<file path="src/rtl/ad_pkg.sv">
// ad_pkg: shared defaults, widths and FSM encoding for the ADC sample controller.
package ad_pkg;
  localparam int CLK_DIV_DEF = 4;
  localparam int DECIM_DEF = 1;
  localparam int SMP_W = 12;
  localparam int PAD_W = 4;
  typedef enum logic [1:0] {IDLE, RUN, DRAIN} state_t;
endpackage

</file>
<file path="src/rtl/ad_clk_gen.sv">
// ad_clk_gen: free-running divider producing the registered ADC clock plus capture and wrap strobes.
module ad_clk_gen #(
  parameter int CLK_DIV = 4
) (
  input  logic clk,
  input  logic rst_n,
  output logic ad_clk,
  output logic cap,
  output logic wrap
);
  localparam int DW = $clog2(CLK_DIV);
  localparam logic [DW-1:0] HALF = DW'(CLK_DIV / 2);
  localparam logic [DW-1:0] LAST = DW'(CLK_DIV - 1);
  logic [DW-1:0] div_cnt;
  always_ff @(posedge clk)
    if (!rst_n) begin
      div_cnt <= '0;
      ad_clk <= 1'b0;
    end else begin
      div_cnt <= div_cnt == LAST ? '0 : div_cnt + 1'b1;
      ad_clk <= div_cnt < HALF;
    end
  // ad_clk falls on the edge where div_cnt == HALF, which is where data is taken
  assign cap = div_cnt == HALF;
  assign wrap = div_cnt == LAST;
endmodule

</file>
<file path="src/rtl/ad_sample_ctrl.sv">
// ad_sample_ctrl: captures ADC samples on ad_clk falling edge, decimates, and emits each as a high/low byte pair.
module ad_sample_ctrl
  import ad_pkg::*;
#(
  parameter int CLK_DIV = CLK_DIV_DEF,
  parameter int DECIM = DECIM_DEF
) (
  input  logic             clk,
  input  logic             rst_n,
  input  logic             en,
  input  logic [SMP_W-1:0] ad_data,
  input  logic             ad_otr,
  output logic             ad_clk,
  output logic [7:0]       wr_data,
  output logic             wr_en,
  output logic [15:0]      sample_cnt,
  output logic             ovr_flag
);
  state_t state, state_nxt;
  logic cap, wrap, take, fwd, entry, pend_lo;
  logic [7:0] dec_cnt, lo_byte;
  ad_clk_gen #(.CLK_DIV(CLK_DIV)) u_clk_gen (
    .clk(clk),
    .rst_n(rst_n),
    .ad_clk(ad_clk),
    .cap(cap),
    .wrap(wrap)
  );
  assign take = state == RUN && en && cap;
  assign fwd = take && dec_cnt == 8'd0;
  assign entry = state == IDLE && en && wrap;
  always_ff @(posedge clk)
    if (!rst_n) state <= IDLE;
    else state <= state_nxt;
  // pend_lo marks a high byte already on the bus whose low byte must still follow
  always_comb
    state_nxt = state == IDLE ? (entry ? RUN : IDLE) :
                state == RUN  ? (en ? RUN : pend_lo ? DRAIN : IDLE) :
                (pend_lo ? DRAIN : IDLE);
  always_ff @(posedge clk)
    if (!rst_n) begin
      wr_en <= 1'b0;
      wr_data <= '0;
      pend_lo <= 1'b0;
      lo_byte <= '0;
      sample_cnt <= '0;
      ovr_flag <= 1'b0;
      dec_cnt <= '0;
    end else begin
      wr_en <= fwd || pend_lo;
      wr_data <= fwd ? {{PAD_W{1'b0}}, ad_data[SMP_W-1:8]} : pend_lo ? lo_byte : wr_data;
      pend_lo <= fwd;
      if (fwd) lo_byte <= ad_data[7:0];
      if (entry) begin
        sample_cnt <= '0;
        ovr_flag <= 1'b0;
        dec_cnt <= '0;
      end else begin
        if (pend_lo) sample_cnt <= sample_cnt + 16'd1;
        if (fwd && ad_otr) ovr_flag <= 1'b1;
        if (take) dec_cnt <= dec_cnt == 8'(DECIM - 1) ? 8'd0 : dec_cnt + 8'd1;
      end
    end
endmodule

</file>
<file path="config.mk">
export PLATFORM = ihp-sg13g2
export DESIGN_NAME = ad_sample_ctrl
export DESIGN_NICKNAME = d
export VERILOG_FILES = /design/src/rtl/ad_pkg.sv /design/src/rtl/ad_clk_gen.sv /design/src/rtl/ad_sample_ctrl.sv
export SDC_FILE = /design/constraint.sdc
export NUM_CORES = 1
export LEC_CHECK = 0
export ABC_AREA = 1
export BUFFER_PORTS_ARGS = -buffer_cell sg13g2_buf_2
export CAP_MARGIN = 20
export CORE_AREA = 17 17 95 113
export DETAILED_ROUTE_END_ITERATION = 16
export DIE_AREA = 0 0 112 130
export PLACE_DENSITY = 0.83
export RECOVER_POWER = 25
export SYNTH_ARGS = -nofsm -noshare
export SYNTH_HDL_FRONTEND = slang
export SYNTH_SLANG_ARGS = --single-unit
</file>
<file path="constraint.sdc">
create_clock -name clk -period 1.75 [get_ports clk]
set_clock_uncertainty 0.2 [all_clocks]
set_input_delay 0.0875 -clock clk [delete_from_list [all_inputs] [get_ports clk]]
set_output_delay 0.0875 -clock clk [all_outputs]
set_load 0.02 [all_outputs]
</file>
==> results.toml, run 1 <==
[power_and_ir_drop]
swShare_pct = 13.3
power.total_mw = 1.97
seq_power_share_pct = 75.6
combPwrFrac_pct = 3.6
power_switching_mw = 0.262
leakagePower_nw = 150
power_density_nw_per_um2 = 391
ir_worst_vdd_mv = 3.48
clock_power_share_pct = 20.8
intPower_mw = 1.71

[placed_design]
dpl-instance-area_um2 = 4570
gp_congestion = 0.485
dp.cells = 322
io_buffers = 42
dp_hpwl_mm = 4.60
post-place-ws_ns = 0.180

[worst_setup_path]
worstSetupPathType = "input pin to flip-flop"
critPathArrivalTime_ns = 1.58
cpPeakStageDelay_ns = 0.40
end_kind = "flip-flop"
worstPathRequired_ns = 1.66
cp_max_fo = 8
cpMostUsedCell = "dlygate4sd3_1"
path_cells = "dlygate4sd3_1 > buf_2 > nand3b_1 > nor3_2 > nand2_2 > buf_1 > nand3_1 > o21ai_1 > dlygate4sd3_1"
cp-start-kind = "input pin"
cp_slowest_cell = "dlygate4sd3_1"

[synth]
synth.distinct_cells = 23
avgSynthCellArea_um2 = 16.8
synth_flop_cell = "dfrbpq_1"
netlist_area_um2 = 3790
synthCells = 226
ys_seq_area_share_pct = 62.0
ys_ff_latch = 48
ys.warnings.count = 1

[clock_network]
cts.clk_slew.worst_paths_ns = 0.04
cts_inserted_buffers = 9
clockBufferDepth = 2
clkSinkCount = 48
cts_tree = "done"
clockRootBuffer = "buf_4"
clk_latency_ns = 0.23
h-tree-depth = 3

[sta]
drv_fanout = 0
setup-tns-final_ns = 0
slew_violations = 0
finalHoldViolCount = 0
setup_viol = 0
timing.slew.headroom_pct = 91.4
post-route-period-util_pct = 95.6
holdWs_ns = 0.0751
post-route-min-period_ns = 1.67
clock.fmax_mhz = 598
worst_slew_pin_slew_ns = 0.215
fin_ws_ns = 0.0779

[global_route]
metal2_usage_pct = 17.8
antenna_found_initial = 0
grt_pass1_wl_mm = 10.4
overflow = 0
grt_pass1_vias = 1780
grt_use_metal4_pct = 0
busiest_layer = "Metal2"
grt_max_degree = 9
grt_use_metal3_pct = 8.88
track_usage_pct = 6.44

[job]
max_cap_viol_count = 0

[floorplanning]
dieArea_um2 = 14600
die_height_um = 130
num_io_pins = 43
core_area_um2 = 7010
die_w_um = 112
start_util_pct = 54.1
rows = 24
taps = 0

[detailed_routing]
drt_iter0_markers = 95
dr.pass1.iters = 4
drc = 0
wl_metal3_mm = 2.36
drtAntennaViolNets = 0
wl_per_cell_um = 17.4
viasPerCell = 4.91
wl_metal4_um = 110
drt-metal2-wl_mm = 3.71
vias = 1744
routed_wl_mm = 6.19

[layout]
area_growth_pct = 33.0
nFillCells = 331
final_cells = 355
postLayoutCoreUtil_pct = 71.9
antenna_cells = 0
design_area_um2 = 5040
layout.nets = 373
drive_above_1_share_pct = 13.8

[hold_path]
hold_path_class = "flip-flop to flip-flop"

[status]
run_status = "finished, final reports clean"
[sequential cells by signal, summed over array words and instances (netlist names)]
register,count
dec_cnt,8
ovr_flag,1
sample_cnt,16
lo_byte,8
state,2
wr_en,1
pend_lo,1
u_clk_gen.div_cnt,2
u_clk_gen.ad_clk,1
wr_data,8
[cells in the final DEF (no fill, tap or decap), types with 2 or more instances in the layout]
| cell | instances |
|---|---|
| a22oi_1 | 4 |
| nand2_2 | 3 |
| inv_1 | 36 |
| buf_1 | 30 |
| dfrbpq_1 | 48 |
| nand4_1 | 2 |
| buf_2 | 27 |
| dlygate4sd3_1 | 20 |
| tiehi | 48 |
| buf_4 | 9 |
| nor2b_1 | 3 |
| nor3_2 | 4 |
| nor2_2 | 2 |
| nand3_1 | 11 |
| o21ai_1 | 15 |
| nor3_1 | 19 |
| a21oi_1 | 13 |
| nor2_1 | 29 |
| nand2_1 | 23 |
[synthesized netlist by cell type, drive strengths merged (2+ instances only)]
library cell,count,area [µm²]
nor3,23,238
nor2b,4,39.9
nand3,11,99.8
nor4,2,21.8
a21oi,13,118
inv,37,201
nor2,31,229
a22oi,4,43.4
nand2,26,196
buf,4,29.0
nand2b,2,23.6
dfrbpq,48,2350
nand4,2,21.8
o21ai,15,136
[what timing repair did]
item	4_1_cts	5_1_grt
endpoints found under the hold margin	18	0
setup endpoints to repair	0	6
hold buffers	20	0
gates resized for setup	0	4
setup buffers	0	4
[power by group through the flow]
| stage | registers, mW | logic, mW | clock network (mW) |
|---|---|---|---|
| floorplan | 1.51 | 0.0259 | 0 |
| global placement | 1.51 | 0.0462 | 0 |
| detailed placement | 1.51 | 0.0468 | 0 |
| CTS | 1.49 | 0.0681 | 0.422 |
| global route | 1.49 | 0.0793 | 0.465 |
| finish | 1.49 | 0.0702 | 0.410 |
[layer usage]
metal / share of wire (%) / up-vias
Metal5: 0 / -
Metal1: - / 988
Metal4: 1.8 / 0
Metal3: 38 / 20
Metal2: 60 / 736
[final cells by class]
cell class | instances | area [µm²] | share of cell area, %
tie | 48 | 348 | 6.91
sequential | 48 | 2350 | 46.6
timing repair buffer | 77 | 789 | 15.6
inverter | 37 | 203 | 4.03
clock buffer | 9 | 131 | 2.59
multi-input combinational | 136 | 1220 | 24.2
[final timing paths]
kind | endpoint | slack (ns) | cells after the start | start
setup / recovery | lo_byte[2]$_SDFFE_PN0P_ | 0.08 | 9 | en
hold / removal | u_clk_gen.ad_clk$_SDFF_PN0_ | 0.08 | 1 | u_clk_gen.div_cnt[1]$_SDFF_PP0_
setup reg to reg | lo_byte[2]$_SDFFE_PN0P_ | 0.11 | 7 | dec_cnt[3]$_SDFFE_PP0P_
hold reg to reg | u_clk_gen.ad_clk$_SDFF_PN0_ | 0.08 | 1 | u_clk_gen.div_cnt[1]$_SDFF_PP0_
[cells by family (layout without fill, tap and decap cells)]
family                 Yosys count  in the layout  synth area share (%)
flip-flops                      48             48                  62.0
AO/OA/AOI/OAI                   32             32                  7.84
other                            1             48                 0.191
AND/OR/NAND/NOR                104            104                  23.9
buffers and inverters           41            123                  6.08
[worst max-delay path: cells and delay by family]
family / cells / cell delay (ns)
compound gates: 1 / 0.06
buf+inv: 4 / 0.97
simple gates: 4 / 0.46
No activity file was read; power rests on OpenSTA's default activity.
==> run 2, diff against run 1 <==
Settings changed: REMOVE_ABC_BUFFERS set to 1.
==> results.toml, run 2 (synthesis results as in run 1) <==
[power_and_ir_drop]
intPower_mw = 1.71
power_density_nw_per_um2 = 392
power_switching_mw = 0.265
swShare_pct = 13.4
seq_power_share_pct = 75.5
leakagePower_nw = 150
power.total_mw = 1.97
clock_power_share_pct = 20.9
ir_worst_vdd_mv = 3.43
combPwrFrac_pct = 3.6

[clock_network]
clockBufferDepth = 2
clkSinkCount = 48
clockRootBuffer = "buf_4"
cts_tree = "done"
h-tree-depth = 3
cts.clk_slew.worst_paths_ns = 0.05
clk_latency_ns = 0.23
cts_inserted_buffers = 9

[detailed_routing]
drt-metal2-wl_mm = 4.00
wl_metal4_um = 259
wl_per_cell_um = 18.6
viasPerCell = 5.06
drc = 0
drt_iter0_markers = 85
drtAntennaViolNets = 0
wl_metal3_mm = 2.39
vias = 1808
dr.pass1.iters = 4
routed_wl_mm = 6.65

[hold_path]
hold_depth = 1
hold_path_class = "flip-flop to flip-flop"
min_from = "u_clk_gen.div_cnt[1]$_SDFF_PP0_"

[layout]
area_growth_pct = 32.7
largest_reg_flops = 16
mostFrequentLayoutCell = "tiehi"
layout.nets = 375
drive_above_1_share_pct = 15.4
layout_common_cells = "48 x tiehi, 45 x dfrbpq_1, 37 x inv_1, 35 x buf_1"
final_cells = 357
nFillCells = 319
antenna_cells = 0
postLayoutCoreUtil_pct = 71.8
regMostFlops = "sample_cnt"
design_area_um2 = 5030

[sta]
post-route-period-util_pct = 98.2
clock.fmax_mhz = 582
drv_fanout = 0
holdWs_ns = 0.0797
finalHoldViolCount = 0
slew_violations = 0
rsz0062_at_grt = "true"
timing.slew.headroom_pct = 91.1
setup_viol = 0
post-route-min-period_ns = 1.72
worst_slew_pin_slew_ns = 0.223

[placed_design]
gp_congestion = 0.486
io_buffers = 42
dp.cells = 317
dp_hpwl_mm = 4.78
dpl-instance-area_um2 = 4530

[worst_setup_path]
critPathArrivalTime_ns = 1.63
reg2reg_from = "pend_lo$_SDFF_PN0_"
cp-start-kind = "flip-flop"
worstSetupPathType = "flip-flop to flip-flop"
cp_max_fo = 4
worstPathRequired_ns = 1.66
worstSetupStartpoint = "pend_lo$_SDFF_PN0_"
end_kind = "flip-flop"
ff2ff_path_depth = 10

[global_route]
antenna_found_initial = 0
grt_max_degree = 9
grt_pass1_wl_mm = 10.4
grt_pass1_vias = 1761
track_usage_pct = 6.51
overflow = 0

[floorplanning]
taps = 0
core_area_um2 = 7010
num_io_pins = 43
die_w_um = 112
die_height_um = 130
rows = 24
dieArea_um2 = 14600
start_util_pct = 54.1

[job]
max_cap_viol_count = 0

[status]
run_status = "finished, final reports clean"
[run 2: cell types whose count changed in the layout (fill, tap and decap cells not counted), sizes merged]
cell         delta
buf             +6
dlygate4sd3     -4
[run 2: routing by layer]
metal / part of all wire (%) / GRT usage, % / up-vias
Metal5: 0 / 0 / -
Metal4: 3.9 / 0 / 0
Metal3: 36 / 8.80 / 43
Metal2: 60 / 18.2 / 782
Metal1: - / - / 983
[run 2: area by class of cell]
type	count	area [µm²]	share of cell area [%]
inverter	37	201	4.00
timing repair buffer	79	769	15.3
clock buffer	9	131	2.60
tie	48	348	6.92
multi-input combinational	136	1230	24.4
sequential	48	2360	46.8
[run 2: path summary, 6_finish.rpt]
path	endpoint	slack [ns]
setup / recovery	sample_cnt[13]$_SDFFE_PP0P_	0.03
hold / removal	u_clk_gen.ad_clk$_SDFF_PN0_	0.08
setup reg to reg	sample_cnt[13]$_SDFFE_PP0P_	0.03
hold reg to reg	u_clk_gen.ad_clk$_SDFF_PN0_	0.08
[run 2: timing repair]
| item | 4_1_cts | 5_1_grt |
|---|---|---|
| setup buffers | 0 | 15 |
| endpoints found under the hold margin | 21 | 0 |
| hold buffers | 16 | 0 |
| gates resized for setup | 0 | 9 |
| endpoints found under the setup margin | 0 | 11 |
[run 2: worst max-delay path, stage by stage (launching register included)]
cell	delay, ns
dfrbpq_2	0.21
nand2_2	0.07
nor3_2	0.13
nand4_1	0.23
nor3_2	0.17
nand3_1	0.18
buf_1	0.11
nor2_2	0.08
and2_2	0.12
nor2_2	0.03
nor3_2	0.05
[run 2: power groups by stage]
stage / logic (mW) / registers (mW) / clock network, mW
global route: 0.0774 / 1.49 / 0.463
detailed placement: 0.0466 / 1.51 / 0
CTS: 0.0676 / 1.49 / 0.427
finish: 0.0702 / 1.49 / 0.413
floorplan: 0.0240 / 1.51 / 0
global placement: 0.0454 / 1.51 / 0
[run 2: per-stage QoR]
step	setup TNS [ns]	worst slack, ns
after CTS	0	0.0184
after global routing	-0.612	-0.146
after global placement	0	0.117
after detailed placement	0	0.0381
after floorplan	0	0.140
final	0	0.0314
==> run 3, diff against run 2 <==
Settings changed: CORE_AREA 17 17 95 113 to 17 17 94 112, CTS_BUF_LIST set to sg13g2_buf_4 sg13g2_buf_8, DIE_AREA 0 0 112 130 to 0 0 111 129, PLACE_DENSITY 0.83 to 0.84.
==> results.toml, run 3 (synthesis results as in run 1) <==
[sta]
slew_violations = 0
holdWs_ns = 0.0867
worst_slew_pin_slew_ns = 0.312
timing.slew.headroom_pct = 87.6
post-route-min-period_ns = 1.71
setup_viol = 0
clock.fmax_mhz = 586
post-route-period-util_pct = 97.6
drv_fanout = 0
rsz0062_at_grt = "true"
finalHoldViolCount = 0

[hold_path]
hold_path_class = "flip-flop to flip-flop"
worstHoldEndpoint = "u_clk_gen.ad_clk$_SDFF_PN0_"
hold_depth = 1
min_from = "u_clk_gen.div_cnt[1]$_SDFF_PP0_"

[placed_design]
gp_congestion = 0.487
io_buffers = 42
dp_hpwl_mm = 5.08
dp.cells = 317

[detailed_routing]
dr.pass1.iters = 4
viasPerCell = 5.10
wl_per_cell_um = 19.9
vias = 1873
routed_wl_mm = 7.31
drc = 0
drtAntennaViolNets = 0
drt_iter0_markers = 82

[floorplanning]
start_util_pct = 54.8
die_height_um = 129
dieArea_um2 = 14300
taps = 0
die_w_um = 111
core_area_um2 = 6920
num_io_pins = 43
rows = 24

[worst_setup_path]
r2r_slack_ns = 0.04
cp_max_fo = 4
critPathArrivalTime_ns = 1.61
cp-start-kind = "flip-flop"
ff2ff_path_depth = 17
worstPathRequired_ns = 1.65
reg2reg_from = "sample_cnt[0]$_SDFFE_PP0P_"
worstSetupPathType = "flip-flop to flip-flop"
cpMostUsedCell = "buf_1"
cpPeakStageDelay_ns = 0.20
end_kind = "flip-flop"
path_cells = "nand2_2 > nor3_2 > buf_1 > buf_1 > buf_1 > buf_1 > buf_1 > buf_1 > buf_1 > buf_1 > buf_2 > nand2_1 > inv_1 > nand2_1 > inv_1 > nor2_1 > nor3_1"
cp_slowest_cell = "dfrbpq_2"
r2r-end = "sample_cnt[6]$_SDFFE_PP0P_"

[global_route]
antenna_found_initial = 0
grt_max_degree = 9
track_usage_pct = 6.95
overflow = 0
grt_pass1_wl_mm = 10.7
grt_pass1_vias = 1749

[power_and_ir_drop]
ir_worst_vdd_mv = 2.48
power_density_nw_per_um2 = 385
leakagePower_nw = 145

[clock_network]
clockRootBuffer = "buf_4"
clockBufferDepth = 2
cts.clk_slew.worst_paths_ns = 0.05
clkSinkCount = 48
cts_tree = "done"
cts_inserted_buffers = 9
h-tree-depth = 3
clk_latency_ns = 0.23

[layout]
layout_common_cells = "48 x tiehi, 45 x dfrbpq_1, 37 x buf_1, 36 x inv_1, 36 x buf_2"
drive_above_1_share_pct = 16.6
antenna_cells = 0
largest_reg_flops = 16
nFillCells = 299
layout.nets = 385
mostFrequentLayoutCell = "tiehi"
area_growth_pct = 34.7
final_cells = 367
regMostFlops = "sample_cnt"

[job]
max_cap_viol_count = 0

[status]
run_status = "finished, final reports clean"
[run 3: changes by cell type in the layout (fill, tap and decap cells not counted)]
cell | previous run | this run
buf_2 | 28 | 36
buf_1 | 35 | 37
and2_1 | 0 | 1
and2_2 | 1 | 0
inv_1 | 37 | 36
inv_2 | 0 | 1
nor2_1 | 28 | 29
nor2_2 | 3 | 2
nor3_1 | 18 | 19
nor3_2 | 5 | 4
[run 3: worst max-delay path by stage]
stage                                     startpoint                           to  slack (ns)  cells past startpoint
after CTS                 sample_cnt[0]$_SDFFE_PP0P_  sample_cnt[15]$_SDFFE_PP0P_        0.04                      9
after global routing      sample_cnt[0]$_SDFFE_PP0P_   sample_cnt[6]$_SDFFE_PP0P_       -0.14                     17
after floorplan                   pend_lo$_SDFF_PN0_  sample_cnt[15]$_SDFFE_PP0P_        0.14                      9
after global placement    sample_cnt[0]$_SDFFE_PP0P_  sample_cnt[15]$_SDFFE_PP0P_        0.15                      9
final                     sample_cnt[0]$_SDFFE_PP0P_   sample_cnt[6]$_SDFFE_PP0P_        0.04                     17
after detailed placement  sample_cnt[0]$_SDFFE_PP0P_  sample_cnt[15]$_SDFFE_PP0P_        0.06                      9
[run 3: area by class of cell]
cell class              count  area (µm²)  area share [%]
clock buffers               9         131            2.56
inverters                  37         203            3.98
repair buffers             89         856            16.8
tie cells                  48         348            6.82
flip-flops and latches     48        2360            46.1
multi-input cells         136        1210            23.8
[run 3: worst max-delay path, delay by kind of cell (launching register included)]
| family | cells | cell delay [ns] |
|---|---|---|
| DFF | 1 | 0.20 |
| and+or+nand+nor | 6 | 0.42 |
| buffers and inverters | 11 | 0.77 |
[run 3: what timing repair did]
action	CTS	global route
resized for setup	0	8
endpoints found under the hold margin	17	0
hold buffers	16	0
setup buffers	0	25
endpoints found under the setup margin	0	11
[run 3: power by group]
group	internal (mW)	switching (mW)	total [mW]
sequential	1.49	0.00350	1.49
combinational	0.0323	0.0390	0.0713
clock	0.189	0.217	0.406
total	1.71	0.260	1.97
[run 3: layer usage]
layer   routed length [µm]  track usage [%]  vias up  share of wire [%]
Metal5                   0                0        -                  0
Metal4                 446            0.346        0                6.1
Metal3                2560             8.89       72                 35
Metal2                4300             20.3      794                 59
Metal1                   -                -     1007                  -
[run 3: metrics by stage]
| stage | cell area, µm² | power (mW) | setup TNS [ns] | setup slack [ns] | utilization (%) |
|---|---|---|---|---|---|
| finish | 5110 | 1.97 | 0 | 0.0424 | 73.8 |
| global placement | 4530 | 1.56 | 0 | 0.152 | 65.4 |
| floorplan | 4100 | 1.53 | 0 | 0.140 | - |
| detailed placement | 4530 | 1.56 | 0 | 0.0627 | 65.4 |
| CTS | 4920 | 1.97 | 0 | 0.0436 | 71.1 |
| global route | 5110 | 2.03 | -0.289 | -0.140 | 73.8 |
